<file path="src/rtl/ws2812_chain.sv">
`default_nettype none
// ============================================================================
//  Module      : ws2812_chain
//  Description : WS2812/SK6812 LED-chain driver. Holds a frame buffer of
//                NUM_LEDS colour words. On start, it sends every word MSB-first
//                on led_out using NRZ one-wire timing. It then holds the line
//                low for the latch period and pulses done.
//  Revision    : 1.0 - initial release
// ============================================================================
module ws2812_chain #(
    parameter int NUM_LEDS     = 8,
    parameter int BITS_PER_LED = 24,
    parameter int T0H_CYC      = 4,
    parameter int T1H_CYC      = 8,
    parameter int BIT_CYC      = 13,
    parameter int RESET_CYC    = 500,
    parameter int AW           = (NUM_LEDS > 1) ? $clog2(NUM_LEDS) : 1
) (
    input  logic                    clk,
    input  logic                    resetb,
    input  logic                    wr_en,
    input  logic [AW-1:0]           wr_addr,
    input  logic [BITS_PER_LED-1:0] wr_data,
    input  logic                    start,
    output logic                    busy,
    output logic                    done,
    output logic                    led_out
);

    // One counter serves the bit phases and the latch period, so it is sized
    // for the larger of the two.
    localparam int c_cnt_max = (BIT_CYC > RESET_CYC) ? BIT_CYC : RESET_CYC;
    localparam int c_cnt_w   = $clog2(c_cnt_max + 1);
    localparam int c_bit_w   = $clog2(BITS_PER_LED);
    localparam int c_msb     = BITS_PER_LED - 1;

    // Phase lengths are stored minus one because each phase runs until the counter reaches zero.
    localparam logic [c_cnt_w-1:0] c_t0h_m1  = c_cnt_w'(T0H_CYC - 1);
    localparam logic [c_cnt_w-1:0] c_t1h_m1  = c_cnt_w'(T1H_CYC - 1);
    localparam logic [c_cnt_w-1:0] c_t0l_m1  = c_cnt_w'(BIT_CYC - T0H_CYC - 1);
    localparam logic [c_cnt_w-1:0] c_t1l_m1  = c_cnt_w'(BIT_CYC - T1H_CYC - 1);
    localparam logic [c_cnt_w-1:0] c_rst_m1  = c_cnt_w'(RESET_CYC - 1);
    localparam logic [c_cnt_w-1:0] c_cnt_one = c_cnt_w'(1);
    localparam logic [c_bit_w-1:0] c_last_bit = c_bit_w'(BITS_PER_LED - 1);
    localparam logic [c_bit_w-1:0] c_bit_one  = c_bit_w'(1);
    localparam logic [AW-1:0]      c_last_idx = AW'(NUM_LEDS - 1);
    localparam logic [AW-1:0]      c_idx_one  = AW'(1);
    localparam logic [AW:0]        c_num_leds = (AW + 1)'(NUM_LEDS);

    typedef enum logic [2:0] {
        S_IDLE  = 3'd0,
        S_LOAD  = 3'd1,
        S_HIGH  = 3'd2,
        S_LOW   = 3'd3,
        S_LATCH = 3'd4
    } state_t;

    state_t                  state_q, state_d;
    logic [BITS_PER_LED-1:0] mem_q [NUM_LEDS];
    logic [BITS_PER_LED-1:0] mem_d [NUM_LEDS];
    logic [BITS_PER_LED-1:0] shreg_q, shreg_d;
    logic [c_bit_w-1:0]      bitcnt_q, bitcnt_d;
    logic [c_cnt_w-1:0]      cnt_q, cnt_d;
    logic [AW-1:0]           idx_q, idx_d;
    logic                    led_out_q, led_out_d;
    logic                    busy_q, busy_d;
    logic                    done_q, done_d;
    logic                    wr_ok;
    logic [BITS_PER_LED-1:0] ld_word;

    // Accept buffer writes only while idle and only to existing LEDs, and select the word for the current LED.
    always_comb begin
        wr_ok   = wr_en && (state_q == S_IDLE) && ({1'b0, wr_addr} < c_num_leds);
        ld_word = '0;
        for (int i = 0; i < NUM_LEDS; i++) begin
            mem_d[i] = mem_q[i];
            if (wr_ok && (wr_addr == AW'(i))) begin
                mem_d[i] = wr_data;
            end
            if (idx_q == AW'(i)) begin
                ld_word = mem_q[i];
            end
        end
    end

    // Frame sequencer: next state, counters and registered output values.
    always_comb begin
        state_d  = state_q;
        shreg_d  = shreg_q;
        bitcnt_d = bitcnt_q;
        cnt_d    = cnt_q;
        idx_d    = idx_q;
        case (state_q)
            S_IDLE: begin
                if (start) begin
                    state_d = S_LOAD;
                    idx_d   = '0;
                end
            end
            S_LOAD: begin
                shreg_d  = ld_word;
                bitcnt_d = c_last_bit;
                cnt_d    = ld_word[c_msb] ? c_t1h_m1 : c_t0h_m1;
                state_d  = S_HIGH;
            end
            S_HIGH: begin
                if (cnt_q == '0) begin
                    state_d = S_LOW;
                    cnt_d   = shreg_q[c_msb] ? c_t1l_m1 : c_t0l_m1;
                end else begin
                    cnt_d = cnt_q - c_cnt_one;
                end
            end
            S_LOW: begin
                if (cnt_q != '0) begin
                    cnt_d = cnt_q - c_cnt_one;
                end else if (bitcnt_q != '0) begin
                    // The bit after the shift is shreg_q[c_msb-1]; use it to choose the next high time.
                    shreg_d  = shreg_q << 1;
                    bitcnt_d = bitcnt_q - c_bit_one;
                    cnt_d    = shreg_q[c_msb-1] ? c_t1h_m1 : c_t0h_m1;
                    state_d  = S_HIGH;
                end else if (idx_q != c_last_idx) begin
                    idx_d   = idx_q + c_idx_one;
                    state_d = S_LOAD;
                end else begin
                    cnt_d   = c_rst_m1;
                    state_d = S_LATCH;
                end
            end
            S_LATCH: begin
                if (cnt_q == '0) begin
                    state_d = S_IDLE;
                end else begin
                    cnt_d = cnt_q - c_cnt_one;
                end
            end
            default: begin
                state_d = S_IDLE;
            end
        endcase

        // Outputs are derived from the next state and registered, so led_out cannot glitch.
        led_out_d = (state_d == S_HIGH);
        busy_d    = (state_d != S_IDLE);
        done_d    = (state_d == S_LATCH) && (cnt_d == '0);
    end

    // State, datapath and buffer registers; reset also clears the frame buffer.
    always_ff @(posedge clk or negedge resetb) begin
        if (!resetb) begin
            state_q   <= S_IDLE;
            shreg_q   <= '0;
            bitcnt_q  <= '0;
            cnt_q     <= '0;
            idx_q     <= '0;
            led_out_q <= 1'b0;
            busy_q    <= 1'b0;
            done_q    <= 1'b0;
            for (int i = 0; i < NUM_LEDS; i++) begin
                mem_q[i] <= '0;
            end
        end else begin
            state_q   <= state_d;
            shreg_q   <= shreg_d;
            bitcnt_q  <= bitcnt_d;
            cnt_q     <= cnt_d;
            idx_q     <= idx_d;
            led_out_q <= led_out_d;
            busy_q    <= busy_d;
            done_q    <= done_d;
            for (int i = 0; i < NUM_LEDS; i++) begin
                mem_q[i] <= mem_d[i];
            end
        end
    end

    assign led_out = led_out_q;
    assign busy    = busy_q;
    assign done    = done_q;

endmodule
`default_nettype wire

</file>
<file path="config.mk">
export PLATFORM = asap7
export DESIGN_NAME = ws2812_chain
export DESIGN_NICKNAME = d
export VERILOG_FILES = /design/src/rtl/ws2812_chain.sv
export SDC_FILE = /design/constraint.sdc
export NUM_CORES = 1
export LEC_CHECK = 0
export ABC_AREA = 1
export BUFFER_PORTS_ARGS = -buffer_cell BUFx2_ASAP7_75t_R
export CAP_MARGIN = 25
export CORE_ASPECT_RATIO = 1.2
export CORE_UTILIZATION = 30
export CORNER = WC
export DETAILED_ROUTE_END_ITERATION = 10
export PLACE_DENSITY_LB_ADDON = 0.25
export SKIP_LAST_GASP = 1
export SYNTH_ARGS = -nofsm -noshare
export SYNTH_HDL_FRONTEND = slang
export SYNTH_SLANG_ARGS = --single-unit
</file>
<file path="constraint.sdc">
# times in ps, capacitances in fF
create_clock -name clk -period 790 [get_ports clk]
set_clock_uncertainty 20 [all_clocks]
set_input_delay 39.5 -clock clk [delete_from_list [all_inputs] [get_ports clk]]
set_output_delay 39.5 -clock clk [all_outputs]
set_load 2 [all_outputs]
</file>
==> impl_metrics.xml <==
<?xml version="1.0" encoding="UTF-8"?>
<metrics>
  <group name="yosys">
    <metric name="synth-warning-count" unit="">1</metric>
    <metric name="synth_top_cells_by_area" unit="">DFFASRHQNx1 51%, NOR2x1 11%, AO21x1 10%</metric>
    <metric name="synth_area" unit="µm²">177.6</metric>
    <metric name="syn_inst" unit="">1199</metric>
    <metric name="yosysTopAreaCell" unit="">DFFASRHQNx1</metric>
    <metric name="synth.distinct_cells" unit="">37</metric>
    <metric name="synth_sequential_area_ratio" unit="">0.5102</metric>
    <metric name="postSynthAreaPerCell" unit="µm²">0.1481</metric>
    <metric name="number_of_synthesized_register_bits" unit="">239</metric>
    <metric name="post-synth-top-area-fraction" unit="">0.5102</metric>
  </group>
  <group name="placement">
    <metric name="numPortBuffers" unit="">33</metric>
    <metric name="post-dp-hpwl" unit="µm">2632</metric>
    <metric name="gp_routability_congestion" unit="">0.5459</metric>
    <metric name="post-place-ws" unit="ps">164.3</metric>
  </group>
  <group name="setup_path">
    <metric name="timing.critical_path.cells" unit="">BUFx2 -&gt; AND3x1 -&gt; INVx1 -&gt; OA21x2 -&gt; OA21x2 -&gt; AO32x1 -&gt; OAI21x1</metric>
    <metric name="regToRegEndpoint" unit="">shreg_q[15]$_DFFE_PN0P_</metric>
    <metric name="worst-endpoint-arrival" unit="ps">690</metric>
    <metric name="timing.critical_path.required" unit="ps">849</metric>
    <metric name="reg_to_reg_critical_path_startpoint" unit="">idx_q[1]$_DFFE_PN0P_</metric>
    <metric name="crit_path_max_fanout" unit="">19</metric>
    <metric name="critical_path_class" unit="">register to register</metric>
    <metric name="r2r_setup_slack" unit="ps">159</metric>
    <metric name="crit_path_start" unit="">idx_q[1]$_DFFE_PN0P_</metric>
    <metric name="critical-path-top-cell-by-count" unit="">OA21x2</metric>
    <metric name="cp_slowest_stage_delay" unit="ps">142</metric>
    <metric name="critical_path.slowest_cell" unit="">DFFASRHQNx1</metric>
    <metric name="critPathLaunchType" unit="">register</metric>
    <metric name="worst_setup_path_end_kind" unit="">register</metric>
    <metric name="critPathBufInv" unit="">2</metric>
    <metric name="ff2ff_path_depth" unit="">7</metric>
    <metric name="gate_family_responsible_for_the_most_delay_along_the_worst_path" unit="">buffers and inverters</metric>
  </group>
  <group name="worst_hold_path">
    <metric name="holdCritPathClass" unit="">primary input to register</metric>
    <metric name="hold_end" unit="">mem_q[148]$_DFFE_PN0P_</metric>
    <metric name="hold_path.startpoint" unit="">wr_data[4]</metric>
    <metric name="hold-path-cell-count" unit="">4</metric>
  </group>
  <group name="floorplanning">
    <metric name="die_height" unit="µm">28.65</metric>
    <metric name="fp.dieArea" unit="µm²">693.7</metric>
    <metric name="row_count" unit="">98</metric>
    <metric name="fp.dieW" unit="µm">24.21</metric>
    <metric name="effective_utilization_at_floorplan" unit="">0.3031</metric>
    <metric name="core" unit="µm²">585.8</metric>
    <metric name="boundaryPins" unit="">34</metric>
  </group>
  <group name="global_route">
    <metric name="gr-total-overflow" unit="">0</metric>
    <metric name="grt_max_degree" unit="">76</metric>
    <metric name="grt_pass1_vias" unit="">11070</metric>
    <metric name="grt_first_pass_wirelength" unit="µm">6446</metric>
    <metric name="global_route.usage.total" unit="">0.07301</metric>
  </group>
  <group name="finish">
    <metric name="layout-drive-gt1-share" unit="">0.1785</metric>
    <metric name="nNetsFinal" unit="">1537</metric>
    <metric name="final_core_utilization" unit="">0.3476</metric>
    <metric name="area.growth.synth_to_final" unit="%">14.67</metric>
    <metric name="mostFrequentLayoutCells" unit="">239 x DFFASRHQNx1, 239 x TIEHIx1, 216 x NOR2x1</metric>
    <metric name="antennaDiodeCount" unit="">0</metric>
  </group>
  <group name="sta">
    <metric name="setup_viol" unit="">0</metric>
    <metric name="max_slew.worst_pin.slew" unit="ps">262.3</metric>
    <metric name="number_of_slew_limit_violations_in_the_final_report" unit="">0</metric>
    <metric name="final.setup.worst_slack" unit="ps">159.0</metric>
    <metric name="period_needed" unit="ps">631.0</metric>
    <metric name="finalHoldViolations" unit="">0</metric>
    <metric name="rsz0062_at_grt" unit="">no</metric>
    <metric name="setup_tns" unit="ps">0</metric>
    <metric name="finalHoldWorstSlack" unit="ps">2.489</metric>
    <metric name="slew-limit-headroom" unit="">0.1802</metric>
    <metric name="fmaxAchievable" unit="MHz">1585</metric>
    <metric name="final.period_utilization" unit="">0.7988</metric>
  </group>
  <group name="detailed_routing">
    <metric name="m4_wl_post_dr" unit="µm">238</metric>
    <metric name="totalWireLength" unit="µm">4221</metric>
    <metric name="detail_route.iter0.violations" unit="">271</metric>
    <metric name="dr_wl_m3" unit="µm">2171</metric>
    <metric name="wl_m2" unit="µm">1753</metric>
    <metric name="drt-vias-per-instance" unit="">7.054</metric>
    <metric name="detail_route.drc_violations" unit="">0</metric>
    <metric name="count_of_tritonroute_iterations_in_the_first_routing_pass" unit="">4</metric>
    <metric name="vias" unit="">12060</metric>
    <metric name="detail_route.wl_per_cell" unit="µm">2.470</metric>
    <metric name="ant_nets" unit="">0</metric>
  </group>
  <group name="power">
    <metric name="power_density_over_the_cells" unit="nW/µm²">7086</metric>
    <metric name="p_leak" unit="µW">1.749</metric>
    <metric name="ir_worst_vdd" unit="mV">1.942</metric>
    <metric name="total_power" unit="µW">1443</metric>
  </group>
  <group name="clocking">
    <metric name="library_cell_used_as_clock_root_buffer" unit="">BUFx8</metric>
    <metric name="tritoncts_buffers" unit="">15</metric>
    <metric name="worst_setup_hold_path_clk_slew" unit="ps">24</metric>
    <metric name="cts_max_path_buffers" unit="">3</metric>
    <metric name="cts.htree.levels" unit="">1</metric>
    <metric name="clkSinkCount" unit="">239</metric>
    <metric name="insertion_delay" unit="ps">118</metric>
    <metric name="cts_tree" unit="">done</metric>
  </group>
  <group name="job">
    <metric name="drv_cap" unit="">0</metric>
  </group>
  <group name="status">
    <metric name="status" unit="">finished, final reports clean</metric>
  </group>
</metrics>
[worst reg2reg max path, stage delays in order (launching register included)]
cell and delay (ps):
DFFASRHQNx1 142, BUFx2 102, AND3x1 72, INVx1 92
OA21x2 75, OA21x2 28, AO32x1 46, OAI21x1 19
[layer usage]
metal,up-vias,part of all wire,global-route usage
M7,-,0,0
M6,0,0,0
M5,0,0.014,0.01064
M4,42,0.056,0.007927
M3,475,0.51,0.1567
M2,7112,0.42,0.1786
M1,4426,-,-
[how the worst max path moves through the flow]
stage,slack (ps),to,cells after the start
floorplan,278,shreg_q[10]$_DFFE_PN0P_,9
global placement,173,bitcnt_q[3]$_DFFE_PN0P_,10
detailed placement,164,shreg_q[12]$_DFFE_PN0P_,7
CTS,165,shreg_q[15]$_DFFE_PN0P_,7
global route,142,shreg_q[18]$_DFFE_PN0P_,7
finish,159,shreg_q[15]$_DFFE_PN0P_,7
[cell type report]
type / count / area [µm²]
multi-input combinational: 765 / 75.47
clock buffer: 22 / 5.453
clock inverter: 2 / 0.1895
timing repair buffer: 134 / 10.56
tie: 239 / 10.45
fill: 2765 / 382.2
sequential: 239 / 90.60
tap: 196 / 5.715
inverter: 112 / 5.205
[cells in the mapped netlist (all sizes together)]
| master | count |
|---|---|
| NAND3 | 8 |
| AO221 | 4 |
| DFFASRHQN | 239 |
| OA211 | 19 |
| OR2 | 23 |
| AO22 | 1 |
| OAI21 | 38 |
| NOR3 | 5 |
| AND4 | 5 |
| NAND2 | 35 |
| AND5 | 2 |
| INV | 112 |
| OR4 | 46 |
| XOR2 | 2 |
| BUF | 82 |
| AOI21 | 10 |
| AO32 | 19 |
| AND2 | 5 |
| AOI221 | 14 |
| AND3 | 20 |
| OR3 | 28 |
| TIEHI | 1 |
| OAI22 | 4 |
| AO21 | 207 |
| NOR2 | 219 |
| OA21 | 40 |
| AOI22 | 11 |
[kinds of logic after synthesis]
logic type	share of synthesized area
AOI/OAI and AO/OA	0.2139
xor gates and xnor gates	0.001806
buffers and inverters	0.06461
DFF	0.5102
other	0.0002463
and+or+nand+nor	0.2093
[state kept, by name, summed over array words and instances (netlist names)]
register,cells
busy,1
idx_q,3
cnt_q,9
bitcnt_q,5
shreg_q,24
mem_q,192
state_q,3
led_out,1
done,1
[metrics by stage]
| step | cells | instance area (µm²) |
|---|---|---|
| global route | 1709 | 203.6 |
| detailed placement | 1612 | 192.6 |
| floorplan | 1437 | 188.0 |
| global placement | 1612 | 192.6 |
| CTS | 1709 | 203.6 |
| finish | 1709 | 203.6 |
[what timing repair did]
action | in CTS | in global routing
endpoints found under the setup margin | 0 | 0
hold buffers | 73 | 0
hold endpoints to repair | 267 | 0
setup buffers | 0 | 0
[power breakdown]
part | switching (µW) | total, µW | internal, µW
registers | 97.5 | 583 | 485
clock network | 97.5 | 210 | 113
logic | 330 | 650 | 319
(Power assumes the default switching activity.)
